### src/rtl/gpu_vga_timing_if.sv
// gpu_vga_timing_if: bundle between the raster timing stage and its user
// (pixel renderer / board top).
//
// Signals:
//   pix_en      advance enable (user -> timing)
//   pix_rgb     renderer colour {R[1:0],G[1:0],B[1:0]} (user -> timing)
//   x, y        current beam coordinates (timing -> user)
//   active      beam inside the visible area
//   line_start  x == 0
//   frame_start x == 0 and y == 0
//   vblank      y is in the vertical blanking interval
//   vga_out     registered TinyVGA PMOD byte
//
// Enable semantics: there is no valid/ready pair on this bus. pix_en is a
// pure qualifier: on a clock edge with pix_en=1 every register in the timing
// stage advances by one step, and pix_rgb is consumed as the colour for the
// coordinates presented on the previous enabled cycle. On a clock edge with
// pix_en=0 nothing changes and pix_rgb is ignored.
interface gpu_vga_timing_if;
  logic       pix_en;
  logic [5:0] pix_rgb;
  logic [9:0] x;
  logic [9:0] y;
  logic       active;
  logic       line_start;
  logic       frame_start;
  logic       vblank;
  logic [7:0] vga_out;

  // Renderer / board side.
  modport master (
    output pix_en,
    output pix_rgb,
    input  x,
    input  y,
    input  active,
    input  line_start,
    input  frame_start,
    input  vblank,
    input  vga_out
  );

  // Timing stage side.
  modport slave (
    input  pix_en,
    input  pix_rgb,
    output x,
    output y,
    output active,
    output line_start,
    output frame_start,
    output vblank,
    output vga_out
  );
endinterface

### src/rtl/gpu_vga_timing.sv
// gpu_vga_timing: 640x480@60 raster timing stage for the GPU tile.
//
// Generates horizontal/vertical beam counters, exposes the current beam
// coordinates and their decodes to the renderer, and delays sync/blanking by
// two enabled cycles so they line up with the renderer's one-cycle colour
// latency. vga_out is the final registered byte in TinyVGA PMOD order:
//   {hsync, B[0], G[0], R[0], vsync, B[1], G[1], R[1]}
//
// Ports:
//   clk  pixel clock
//   rst  asynchronous active-high reset
//   bus  gpu_vga_timing_if.slave (pix_en, pix_rgb in; x, y, active,
//        line_start, frame_start, vblank, vga_out out)
//
// The block has no FSM; its only state is the two counters and the two
// pipeline stages.
module gpu_vga_timing #(
  parameter int unsigned H_ACTIVE    = 640,
  parameter int unsigned H_FP        = 16,
  parameter int unsigned H_SYNC      = 96,
  parameter int unsigned H_BP        = 48,
  parameter int unsigned V_ACTIVE    = 480,
  parameter int unsigned V_FP        = 10,
  parameter int unsigned V_SYNC      = 2,
  parameter int unsigned V_BP        = 33,
  parameter bit          SYNC_ACTIVE = 1'b0
) (
  input  logic               clk,
  input  logic               rst,
  gpu_vga_timing_if.slave    bus
);

  localparam int unsigned H_TOTAL = H_ACTIVE + H_FP + H_SYNC + H_BP;
  localparam int unsigned V_TOTAL = V_ACTIVE + V_FP + V_SYNC + V_BP;

  localparam logic [9:0] H_LAST   = 10'(H_TOTAL - 1);
  localparam logic [9:0] V_LAST   = 10'(V_TOTAL - 1);
  localparam logic [9:0] H_ACT    = 10'(H_ACTIVE);
  localparam logic [9:0] V_ACT    = 10'(V_ACTIVE);
  localparam logic [9:0] HS_START = 10'(H_ACTIVE + H_FP);
  localparam logic [9:0] HS_END   = 10'(H_ACTIVE + H_FP + H_SYNC);
  localparam logic [9:0] VS_START = 10'(V_ACTIVE + V_FP);
  localparam logic [9:0] VS_END   = 10'(V_ACTIVE + V_FP + V_SYNC);

  localparam logic SYNC_IDLE = ~SYNC_ACTIVE;

  logic [9:0] hc;
  logic [9:0] vc;

  // Stage 1: sync and visibility of the counters one enabled cycle ago.
  logic       s1_hs;
  logic       s1_vs;
  logic       s1_act;

  logic       hs_raw;
  logic       vs_raw;
  logic       act_raw;
  logic [5:0] rgb_masked;

  // ---------------------------------------------------------------------
  // Beam counters
  // ---------------------------------------------------------------------
  always_ff @(posedge clk or posedge rst) begin
    if (rst) begin
      hc <= '0;
      vc <= '0;
    end else if (bus.pix_en) begin
      if (hc == H_LAST) begin
        hc <= '0;
        if (vc == V_LAST) begin
          vc <= '0;
        end else begin
          vc <= vc + 10'd1;
        end
      end else begin
        hc <= hc + 10'd1;
      end
    end
  end

  // ---------------------------------------------------------------------
  // Combinational decodes of the live counters (no added delay)
  // ---------------------------------------------------------------------
  always_comb begin
    act_raw = (hc < H_ACT) && (vc < V_ACT);
    hs_raw  = ((hc >= HS_START) && (hc < HS_END)) ? SYNC_ACTIVE : SYNC_IDLE;
    vs_raw  = ((vc >= VS_START) && (vc < VS_END)) ? SYNC_ACTIVE : SYNC_IDLE;
  end

  assign bus.x           = hc;
  assign bus.y           = vc;
  assign bus.active      = act_raw;
  assign bus.line_start  = (hc == 10'd0);
  assign bus.frame_start = (hc == 10'd0) && (vc == 10'd0);
  assign bus.vblank      = (vc >= V_ACT);

  // ---------------------------------------------------------------------
  // Stage 1: register sync and visibility
  // ---------------------------------------------------------------------
  always_ff @(posedge clk or posedge rst) begin
    if (rst) begin
      s1_hs  <= SYNC_IDLE;
      s1_vs  <= SYNC_IDLE;
      s1_act <= 1'b0;
    end else if (bus.pix_en) begin
      s1_hs  <= hs_raw;
      s1_vs  <= vs_raw;
      s1_act <= act_raw;
    end
  end

  // The renderer's colour is meaningless outside the visible area and may
  // even be X; a ternary on a known select forces a clean zero there so
  // nothing undefined can reach the pins.
  assign rgb_masked = s1_act ? bus.pix_rgb : 6'd0;

  // ---------------------------------------------------------------------
  // Stage 2: output byte in TinyVGA PMOD order
  // pix_rgb = {R1,R0,G1,G0,B1,B0}
  // ---------------------------------------------------------------------
  always_ff @(posedge clk or posedge rst) begin
    if (rst) begin
      bus.vga_out <= {SYNC_IDLE, 3'b000, SYNC_IDLE, 3'b000};
    end else if (bus.pix_en) begin
      bus.vga_out <= {s1_hs, rgb_masked[0], rgb_masked[2], rgb_masked[4],
                      s1_vs, rgb_masked[1], rgb_masked[3], rgb_masked[5]};
    end
  end

endmodule

### src/flat_wrapper.sv
// flat-port wrapper written by rule: the top's interface ports become plain ports
module gpu_vga_timing_flat 
#(
  parameter int unsigned H_ACTIVE    = 640,
  parameter int unsigned H_FP        = 16,
  parameter int unsigned H_SYNC      = 96,
  parameter int unsigned H_BP        = 48,
  parameter int unsigned V_ACTIVE    = 480,
  parameter int unsigned V_FP        = 10,
  parameter int unsigned V_SYNC      = 2,
  parameter int unsigned V_BP        = 33,
  parameter bit          SYNC_ACTIVE = 1'b0
)
  (clk, rst, bus_pix_en, bus_pix_rgb, bus_x, bus_y, bus_active, bus_line_start, bus_frame_start, bus_vblank, bus_vga_out);
  gpu_vga_timing_if bus_i ();
  input  logic clk;
  input  logic rst;
  input wire logic [$bits(bus_i.pix_en)-1:0] bus_pix_en;
  input wire logic [$bits(bus_i.pix_rgb)-1:0] bus_pix_rgb;
  output wire logic [$bits(bus_i.x)-1:0] bus_x;
  output wire logic [$bits(bus_i.y)-1:0] bus_y;
  output wire logic [$bits(bus_i.active)-1:0] bus_active;
  output wire logic [$bits(bus_i.line_start)-1:0] bus_line_start;
  output wire logic [$bits(bus_i.frame_start)-1:0] bus_frame_start;
  output wire logic [$bits(bus_i.vblank)-1:0] bus_vblank;
  output wire logic [$bits(bus_i.vga_out)-1:0] bus_vga_out;
  assign bus_i.pix_en = bus_pix_en;
  assign bus_i.pix_rgb = bus_pix_rgb;
  assign bus_x = bus_i.x;
  assign bus_y = bus_i.y;
  assign bus_active = bus_i.active;
  assign bus_line_start = bus_i.line_start;
  assign bus_frame_start = bus_i.frame_start;
  assign bus_vblank = bus_i.vblank;
  assign bus_vga_out = bus_i.vga_out;
  gpu_vga_timing #(.H_ACTIVE(H_ACTIVE), .H_FP(H_FP), .H_SYNC(H_SYNC), .H_BP(H_BP), .V_ACTIVE(V_ACTIVE), .V_FP(V_FP), .V_SYNC(V_SYNC), .V_BP(V_BP), .SYNC_ACTIVE(SYNC_ACTIVE)) u_core (.clk(clk), .rst(rst), .bus(bus_i));
endmodule
### config.mk
export PLATFORM = ihp-sg13g2
export DESIGN_NAME = gpu_vga_timing_flat
export DESIGN_NICKNAME = d
export VERILOG_FILES = /design/src/rtl/gpu_vga_timing_if.sv /design/src/rtl/gpu_vga_timing.sv /design/src/flat_wrapper.sv
export SDC_FILE = /design/constraint.sdc
export NUM_CORES = 1
export LEC_CHECK = 0
export BUFFER_PORTS_ARGS = -buffer_cell sg13g2_buf_1
export CAP_MARGIN = 20
export CORE_MARGIN = 24
export CORE_UTILIZATION = 57
export CTS_CLUSTER_DIAMETER = 50
export CTS_CLUSTER_SIZE = 6
export DETAILED_ROUTE_END_ITERATION = 10
export GPL_TIMING_DRIVEN = 0
export PLACE_DENSITY_LB_ADDON = 0.1
export SLEW_MARGIN = 30
export SYNTH_ARGS = -nofsm -noshare
export SYNTH_HDL_FRONTEND = slang
export SYNTH_SLANG_ARGS = --single-unit
export TNS_END_PERCENT = 30
### constraint.sdc
create_clock -name clk -period 2.4 [get_ports clk]
set_input_delay 0.36 -clock clk [delete_from_list [all_inputs] [get_ports clk]]
set_output_delay 0.36 -clock clk [all_outputs]
set_load 0.05 [all_outputs]
==> results of run 1 <==
power by group through the flow:
stage / Clock, mW / Sequential, mW / Combinational [mW]
detailed placement: 0 / 0.910 / 0.466
global placement: 0 / 0.913 / 0.439
finish: 0.186 / 0.901 / 0.465
floorplan: 0 / 1.05 / 0.188
CTS: 0.191 / 0.900 / 0.468
global route: 0.213 / 0.913 / 0.501
cell type report:
cell class / instances / area share
clock inverters: 1 / 0.00173
clock buffers: 9 / 0.0259
flip-flops and latches: 31 / 0.481
inverters: 18 / 0.0311
multi-input cells: 94 / 0.325
repair buffers: 49 / 0.113
plain buffers: 5 / 0.0224
flip-flops by register name (all words and copies together) (netlist names):
register,cells
u_core.s1_act,1
u_core.bus.y,10
u_core.bus.vga_out,8
u_core.bus.x,10
u_core.s1_vs,1
u_core.s1_hs,1
Yosys cell counts, drive strengths merged:
master,number,area share
and4,2,0.011
and2,6,0.020
inv,18,0.036
nand3,8,0.027
a22oi,8,0.032
a21o,1,0.0047
nor3,7,0.026
and3,4,0.019
or4,2,0.011
buf,5,0.026
nor2,4,0.011
dfrbpq,31,0.56
nand4,9,0.036
nand2b,1,0.0033
nor4,3,0.012
a221oi,1,0.0054
mux2,4,0.027
xor2,2,0.011
o21ai,4,0.013
nand2,11,0.029
xnor2,11,0.059
a21oi,4,0.013
or2,2,0.0067
layer usage:
metal | part of all wire | track usage | wire length (um) | up-vias
Metal5 | 0 | 0 | 0 | -
Metal4 | 0.026 | 0 | 140 | 0
Metal3 | 0.42 | 0.0839 | 2260 | 25
Metal2 | 0.55 | 0.152 | 2930 | 553
Metal1 | - | - | - | 658
critical path, stage by stage, from the launching register on:
cell and delay, ps:
dfrbpq_1 190, buf_1 140, or4_1 210, nor3_1 190, and4_1 200, buf_1 210
cells by family after synthesis:
logic type	count (synthesis)
buffers and inverters	23
muxes	4
xor gates and xnor gates	13
and+or+nand+nor	59
DFF	31
AOI/OAI and AO/OA	18
through the flow:
step	std cells	utilization	instance area, sq um	setup slack, ps	hold WS, ps
after floorplan	148	-	2710	495	262
final	207	0.715	3160	684	296
after detailed placement	197	0.696	3070	658	286
after global placement	188	0.681	3000	988	275
after CTS	207	0.715	3160	657	298
after global routing	207	0.715	3160	552	281
path summary, 6_finish.rpt:
path | end | slack, ps | cells past startpoint
max | bus_frame_start | 680 | 5
min | u_core.bus.vga_out[7]$_DFFE_PP1P_ | 300 | 2
max reg2reg | u_core.bus.x[8]$_DFFE_PP0P_ | 840 | 8
min reg2reg | u_core.bus.vga_out[7]$_DFFE_PP1P_ | 300 | 2
max in group asynchronous | u_core.bus.x[1]$_DFFE_PP0P_ | 1470 | 4
min in group asynchronous | u_core.bus.y[3]$_DFFE_PP0P_ | 370 | 2
==> metrics.cfg, run 1 <==
[status]
status=finished clean

[logic_synthesis]
syn_area_per_cell_sq_um=18.3
synth_mux_area_frac=0.0268
syn_nets=157
synth_xor_xnor_area_share=0.0696
ys_warn_count=1
synth_comb_area_leader=simple AND/OR/NAND/NOR gates
synthSimpleGateAreaFrac=0.213
ys_seq_area_frac=0.560
synthCells=148
synth-compound-area-share=0.0688
synth_cell_type_count=28
ys_ff_latch=31
syn-cell-area_sq_um=2710

[sta]
tightestPinTransition_ps=243
fmax_mhz=583
rsz0062_at_grt=no
fin_crit_sh=0.715
final_hold_viol_count=0
fin_crit_ps=1720
drv_fanout=0
tns_ps=0
setup_viol=0
clock_skew_ps=7.64
drv_slew=0
relSlewSlack=0.903

[drt]
dr.pass1.iters=4
ant_nets=0
post_drt_wl_per_cell_um=25.7
drc_errors=0
drt_wl_total_mm=5.33
drt_iter0_drc=83
num_vias=1236
viasPerCell=5.97

[cts]
tritoncts=done
cts_htree_levels=3
clock-root-buffer=buf_2
cts.reportedPaths.clkPinSlew_ps=50
cts_sinks=31
clock_path_buffers=2
insertion_delay_ps=220
cts_hold_buf=0
ctsResizeCount=0
cts_setup_buffers=0
cts_buffers=9

[layout]
nets=217
seq_area_sq_um=1520
final_common_cell=buf_1
drive_above_1_share=0.0725
multiInputGateArea_sq_um=1030
antenna_cells=0
area_growth_pct=16.3
fill_cells=210
mostFrequentLayoutCells=buf_1 (51), dfrbpq_1 (31), inv_1 (19)

[critical_path]
setup.worst_path.start=u_core.bus.x[5]$_DFFE_PP0P_
worstSetupStartpointType=flop
cp_max_fo=8
cp.arrival_ps=1360
crit_required_ps=2040
worstSetupEndpointType=output pin
regToRegStartpoint=u_core.bus.x[0]$_DFFE_PP0P_
crit_type=reg2out

[die]
start_util=0.615
ios=41
placementRows=17
die_height_um=117
coreArea_sq_um=4410
die_area_sq_um=13700
well_tap_count=0
die_x_um=117

[pwr]
pwr_density_cell_nw_per_um2=492
clockPowerShare=0.120
p_seq_frac=0.580
swShare=0.335
leakage_nw=93.8
vdd_drop_max_mv=2.49
internal-power_mw=1.03
power_mw=1.55
comb_power_share=0.300
switching_power_mw=0.520

[grt]
antenna_found_initial=0
grt.total_usage=0.0569
grt_max_degree=9
grt_pass1_vias=1262
grt_pass1_wl_mm=8.32
grt-ovfl-total=0

[placed_design]
port_buffers=40
finalWeightedCongestion=0.547
dp_hpwl_mm=4.18

[flow_run]
drv_cap=0

[min_path]
hp-class=reg2reg
hp-start=u_core.s1_hs$_DFFE_PP1P_

(Power assumes the default switching activity.)
==> run 2: changes to the inputs <==
- ABC_AREA: unset -> 1
- CORE_ASPECT_RATIO: unset -> 1.25
- CORE_UTILIZATION: 57 -> 53
- clock period: 2.4 -> 1.6 ns (I/O delays scaled with it)
==> metrics.cfg, run 2 <==
[placed_design]
dp_hpwl_mm=4.20  ; was 4.18 mm
port_buffers=39  ; was 40
pre_cts_slack_ps=127  ; was 658 ps
finalWeightedCongestion=0.514  ; was 0.547

[layout]
mostFrequentLayoutCells=buf_1 (48), nand2_1 (33), inv_1 (32)  ; was buf_1 (51), dfrbpq_1 (31), inv_1 (19)
fill_cells=252  ; was 210
nets=241  ; was 217
area_growth_pct=17.4  ; was 16.3%
drive_above_1_share=0.0693  ; was 0.0725
antenna_cells=0  ; unchanged
final_common_cell=buf_1  ; unchanged

[drt]
drt_wl_total_mm=5.27  ; was 5.33 mm
drt-metal2-wl_mm=2.77  ; was 2.93 mm
dr.pass1.iters=4  ; unchanged
num_vias=1310  ; was 1,236
drc_errors=0  ; unchanged
drt_iter0_drc=71  ; was 83
wl_metal4_um=57  ; was 140 um
post_drt_wl_per_cell_um=22.8  ; was 25.7 um
wl_metal3_mm=2.44  ; was 2.26 mm
ant_nets=0  ; unchanged
viasPerCell=5.67  ; was 5.97

[flow_run]
drv_cap=0  ; unchanged

[min_path]
hp-class=in2reg  ; was reg2reg
hp-start=bus_pix_en  ; was u_core.s1_hs$_DFFE_PP1P_

[cts]
cts_buffers=9  ; unchanged
insertion_delay_ps=220  ; about the same
cts.reportedPaths.clkPinSlew_ps=40  ; was 50 ps
clock-root-buffer=buf_4  ; was buf_2
clock_path_buffers=2  ; unchanged
cts_htree_levels=3  ; unchanged
cts_hold_buf=0  ; unchanged
cts_sinks=31  ; unchanged
ctsResizeCount=0  ; unchanged
cts_setup_buffers=0  ; unchanged
tritoncts=done  ; unchanged

[logic_synthesis]
synth_commonest_cells=nand2_1 (33), dfrbpq_1 (31), inv_1 (31), nor2_1 (16), o21ai_1 (13)  ; was dfrbpq_1 (31), inv_1 (18), nand2_1 (11), xnor2_1 (11), nand4_1 (9)
synth_top_area_share=0.554  ; was 0.560
ys_warn_count=1  ; unchanged
synth_top_area_cell=dfrbpq_1  ; unchanged
syn_area_per_cell_sq_um=15.8  ; was 18.3 sq um
ys_ff_latch=31  ; unchanged
ys_seq_area_frac=0.554  ; was 0.560
synth_ff_type=dfrbpq_1  ; unchanged
yosysMostFrequentCell=nand2_1  ; was dfrbpq_1
synth.area.top_cells=dfrbpq_1 (55%), nand2_1 (8.7%), inv_1 (6.2%)  ; was dfrbpq_1 (56%), xnor2_1 (5.9%), inv_1 (3.6%)
synth_cell_type_count=23  ; was 28
synthCells=174  ; was 148
syn_nets=183  ; was 157
syn-cell-area_sq_um=2740  ; was 2710 sq um

[grt]
grt_pass1_vias=1329  ; was 1,262
grt.total_usage=0.0552  ; was 0.0569
grt_pass1_wl_mm=8.45  ; was 8.32 mm
grt-ovfl-total=0  ; unchanged
grt_max_degree=9  ; unchanged
antenna_found_initial=0  ; unchanged

[die]
ios=41  ; unchanged
start_util=0.564  ; was 0.615
die_area_sq_um=14400  ; was 13,700 sq um
coreArea_sq_um=4860  ; was 4410 sq um
well_tap_count=0  ; unchanged
placementRows=20  ; was 17
die_height_um=128  ; was 117 um
die_x_um=112  ; was 117 um

[pwr]
power_mw=2.01  ; was 1.55 mW
vdd_drop_max_mv=6.00  ; was 2.49 mV
pwr_density_cell_nw_per_um2=625  ; was 492 nW/um^2
leakage_nw=117  ; was 93.8 nW

[critical_path]
worstSetupEndpointType=output pin  ; unchanged
worstSetupStartpointType=flop  ; unchanged
setup.worst_path.start=u_core.bus.x[8]$_DFFE_PP0P_  ; was u_core.bus.x[5]$_DFFE_PP0P_
crit_type=reg2out  ; unchanged
cp_max_fo=7  ; was 8
cp.arrival_ps=1190  ; was 1360 ps
crit_required_ps=1360  ; was 2040 ps
regToRegStartpoint=u_core.bus.x[8]$_DFFE_PP0P_  ; was u_core.bus.x[0]$_DFFE_PP0P_

[sta]
tightestPinTransition_ps=259  ; was 243 ps
fin_crit_sh=0.891
clock_skew_ps=4.40  ; was 7.64 ps
drv_slew=0  ; unchanged
fmax_mhz=702
tns_ps=0  ; unchanged
relSlewSlack=0.897  ; was 0.903
drv_fanout=0  ; unchanged
finalWorstSetupSlack_ps=175  ; was 684 ps
setup_viol=0  ; unchanged
fin_crit_ps=1430
rsz0062_at_grt=no  ; unchanged
final_hold_viol_count=0  ; unchanged

[status]
status=finished clean  ; unchanged

-- run 2: changes by cell type after synthesis, moves of 6 or more --
cell     delta
nand2_1    +22
a22oi_1     -8
inv_1      +13
o21ai_1     +9
nor2_1     +12
and2_1      -6
-- run 2: final timing paths --
kind	endpoint	slack, ps	cells past startpoint
min in group asynchronous	u_core.bus.y[5]$_DFFE_PP0P_	360	3
max in group asynchronous	u_core.bus.vga_out[5]$_DFFE_PP0P_	680	5
setup / recovery	bus_frame_start	170	4
hold reg to reg	u_core.bus.vga_out[2]$_DFFE_PP0P_	290	2
setup reg to reg	u_core.bus.y[6]$_DFFE_PP0P_	380	8
hold / removal	u_core.bus.vga_out[3]$_DFFE_PP1P_	170	2
-- run 2: routing by layer --
layer | global-route usage | vias up | part of all wire
Metal5 | 0 | - | 0
Metal1 | - | 688 | -
Metal3 | 0.0862 | 18 | 0.46
Metal2 | 0.142 | 604 | 0.53
Metal4 | 0 | 0 | 0.011
-- run 2: cell families (layout without fill, tap and decap cells) --
kind of cell	count (synthesis)	after routing	synth area share
buffers and inverters	34	91	0.0794
AO/OA/AOI/OAI	16	16	0.0543
XOR/XNOR	10	10	0.0529
flip-flops	31	31	0.554
AND/OR/NAND/NOR	82	82	0.253
multiplexers	1	1	0.00662
-- run 2: where the power goes --
| group | internal (mW) | total, mW | switching [mW] |
|---|---|---|---|
| clock network | 0.207 | 0.391 | 0.184 |
| registers | 1.17 | 1.23 | 0.0652 |
| logic | 0.0969 | 0.385 | 0.288 |
| total | 1.47 | 2.01 | 0.537 |
-- run 2: area by class of cell --
class	count	area, sq um	share of cell area
flip-flops and latches	31	1520	0.472
inverters	32	187	0.0581
plain buffers	2	30.8	0.00958
clock inverters	1	5.44	0.00169
clock buffers	9	131	0.0406
multi-input cells	109	1010	0.312
repair buffers	47	341	0.106
-- run 2: worst max-delay path, cell delays in order, from the launching register on --
cell      delay, ps
dfrbpq_1        240
nor4_1          180
nand4_1         190
nor3_1          120
buf_1           240
-- run 2: per-stage QoR --
step | hold slack, ps | util | instances | cell area (sq um)
global placement | 273 | 0.622 | 213 | 3020
floorplan | 263 | - | 174 | 2740
global route | 161 | 0.662 | 231 | 3220
detailed placement | 281 | 0.634 | 221 | 3080
CTS | 168 | 0.662 | 231 | 3220
finish | 169 | 0.662 | 231 | 3220
==> run 3: changes to the inputs <==
- RECOVER_POWER: unset -> 50
==> metrics.cfg, run 3 (synthesis results as in run 2) <==
[layout]
nets=241  ; unchanged
fill_cells=256  ; was 252
mostFrequentLayoutCells=buf_1 (49), inv_1 (33), nand2_1 (33)  ; was buf_1 (48), nand2_1 (33), inv_1 (32)
antenna_cells=0  ; unchanged
postLayoutCoreUtil=0.654  ; was 0.662
area_growth_pct=16.1  ; was 17.4%
final_common_cell=buf_1  ; unchanged
drive_above_1_share=0.0563  ; was 0.0693

[sta]
fin_crit_ps=1430  ; about the same
final_hold_viol_count=0  ; unchanged
setup_viol=0  ; unchanged
fin_crit_sh=0.891  ; about the same
tightestPinTransition_ps=338  ; was 259 ps
clock_skew_ps=4.35  ; was 4.40 ps
relSlewSlack=0.865  ; was 0.897
fmax_mhz=701  ; was 702 MHz
drv_fanout=0  ; unchanged
rsz0062_at_grt=no  ; unchanged
drv_slew=0  ; unchanged
tns_ps=0  ; unchanged

[min_path]
hp-class=in2reg  ; unchanged
hp-start=bus_pix_rgb[4]  ; was bus_pix_en
holdPathEnd=u_core.bus.vga_out[4]$_DFFE_PP0P_  ; was u_core.bus.vga_out[3]$_DFFE_PP1P_
hold_depth=3  ; was 2

[critical_path]
crit_slowest_cell=dfrbpq_1  ; unchanged
crit_required_ps=1360  ; about the same
crit_type=reg2out  ; unchanged
cp_max_fo=7  ; unchanged
cp_num_buf_inv=1  ; unchanged
reg2reg_depth=8  ; unchanged
worstSetupStartpointType=flop  ; unchanged
r2r-end=u_core.bus.y[6]$_DFFE_PP0P_  ; unchanged
regToRegStartpoint=u_core.bus.x[8]$_DFFE_PP0P_  ; unchanged
rrSetupSlack_ps=380  ; about the same
crit_family=simple AND/OR/NAND/NOR gates  ; unchanged
cp.arrival_ps=1190  ; about the same
critical_path.cell_chain=nor4_1 -> nand4_1 -> nor3_1 -> buf_1  ; unchanged
worstSetupEndpointType=output pin  ; unchanged
cpPeakStageDelay_ps=240  ; about the same

[cts]
cts_buffers=9  ; unchanged
clock-root-buffer=buf_4  ; unchanged
cts_htree_levels=3  ; unchanged
insertion_delay_ps=220  ; about the same
cts_sinks=31  ; unchanged
tritoncts=done  ; unchanged
cts_setup_buffers=0  ; unchanged
ctsResizeCount=0  ; unchanged
cts_hold_buf=0  ; unchanged
clock_path_buffers=2  ; unchanged
cts.reportedPaths.clkPinSlew_ps=40  ; about the same

[die]
coreArea_sq_um=4860  ; unchanged
die_x_um=112  ; unchanged
ios=41  ; unchanged
well_tap_count=0  ; unchanged
placementRows=20  ; unchanged
start_util=0.564  ; unchanged
die_area_sq_um=14400  ; unchanged
die_height_um=128  ; unchanged

[pwr]
power_mw=2.01  ; about the same
vdd_drop_max_mv=6.04  ; was 6.00 mV
leakage_nw=117  ; about the same
pwr_density_cell_nw_per_um2=630  ; was 625 nW/um^2

[grt]
antenna_found_initial=0  ; unchanged
grt-ovfl-total=0  ; unchanged
grt_pass1_vias=1329  ; unchanged
grt_max_degree=9  ; unchanged
grt_pass1_wl_mm=8.45  ; unchanged
grt.total_usage=0.0552  ; unchanged

[drt]
drc_errors=0  ; unchanged
drt_iter0_drc=72  ; was 71
dr.pass1.iters=4  ; unchanged
post_drt_wl_per_cell_um=22.8  ; about the same
viasPerCell=5.70  ; was 5.67
wl_metal3_mm=2.45  ; was 2.44 mm
drt-metal2-wl_mm=2.77  ; about the same
drt_wl_total_mm=5.27  ; about the same
wl_metal4_um=55  ; was 57 um
ant_nets=0  ; unchanged
num_vias=1317  ; was 1,310

[status]
status=finished clean  ; unchanged

[placed_design]
finalWeightedCongestion=0.514  ; unchanged
port_buffers=39  ; unchanged
dp_hpwl_mm=4.20  ; unchanged

[flow_run]
drv_cap=0  ; unchanged

-- run 3: changes by cell type in the layout (fill, tap and decap cells not counted) --
cell    change
nor3_2      -1
inv_8       -1
inv_1       +1
nor3_1      +1
buf_8       -1
buf_1       +1
-- run 3: power by group --
| part | switching, mW | total [mW] | internal (mW) |
|---|---|---|---|
| Sequential | 0.0662 | 1.24 | 1.17 |
| Combinational | 0.284 | 0.378 | 0.0939 |
| Clock | 0.185 | 0.392 | 0.207 |
-- run 3: worst max-delay path by stage --
stage | endpoint | cells after the start | slack [ps] | start
2_1_floorplan | u_core.s1_act$_DFFE_PP0P_ | 4 | 140 | u_core.bus.y[7]$_DFFE_PP0P_
3_5_place_dp | u_core.bus.y[6]$_DFFE_PP0P_ | 10 | 130 | bus_pix_en
6_report | bus_frame_start | 4 | 170 | u_core.bus.x[8]$_DFFE_PP0P_
3_3_place_gp | u_core.bus.x[4]$_DFFE_PP0P_ | 2 | 370 | rst
4_1_cts | bus_frame_start | 4 | 150 | u_core.bus.x[8]$_DFFE_PP0P_
5_1_grt | bus_frame_start | 4 | 50 | u_core.bus.x[8]$_DFFE_PP0P_
-- run 3: tightest hold or removal path: cells and delay by family --
family,cells,cell delay (ps)
AOI/OAI and AO/OA,1,50
buffers and inverters,2,80
-- run 3: cell type report --
type	count	area (sq um)	area share
Sequential cell	31	1520	0.477
Multi-Input combinational cell	109	998	0.314
Timing Repair Buffer	47	341	0.107
Inverter	32	174	0.0547
Clock buffer	9	131	0.0410
Buffer	2	14.5	0.00456
Clock inverter	1	5.44	0.00171
-- run 3: metrics by stage --
step / cell area (sq um) / hold slack [ps] / cells / setup slack [ps]
after floorplan: 2740 / 263 / 174 / 138
final: 3180 / 190 / 231 / 174
after CTS: 3220 / 168 / 231 / 155
after global routing: 3180 / 195 / 231 / 53.7
after global placement: 3020 / 273 / 213 / 374
after detailed placement: 3080 / 281 / 221 / 127
-- run 3: metal layers --
layer / vias up / GRT usage / part of all wire
Metal5: - / 0 / 0
Metal4: 0 / 0 / 0.010
Metal3: 21 / 0.0862 / 0.46
Metal2: 609 / 0.142 / 0.53
Metal1: 687 / - / -
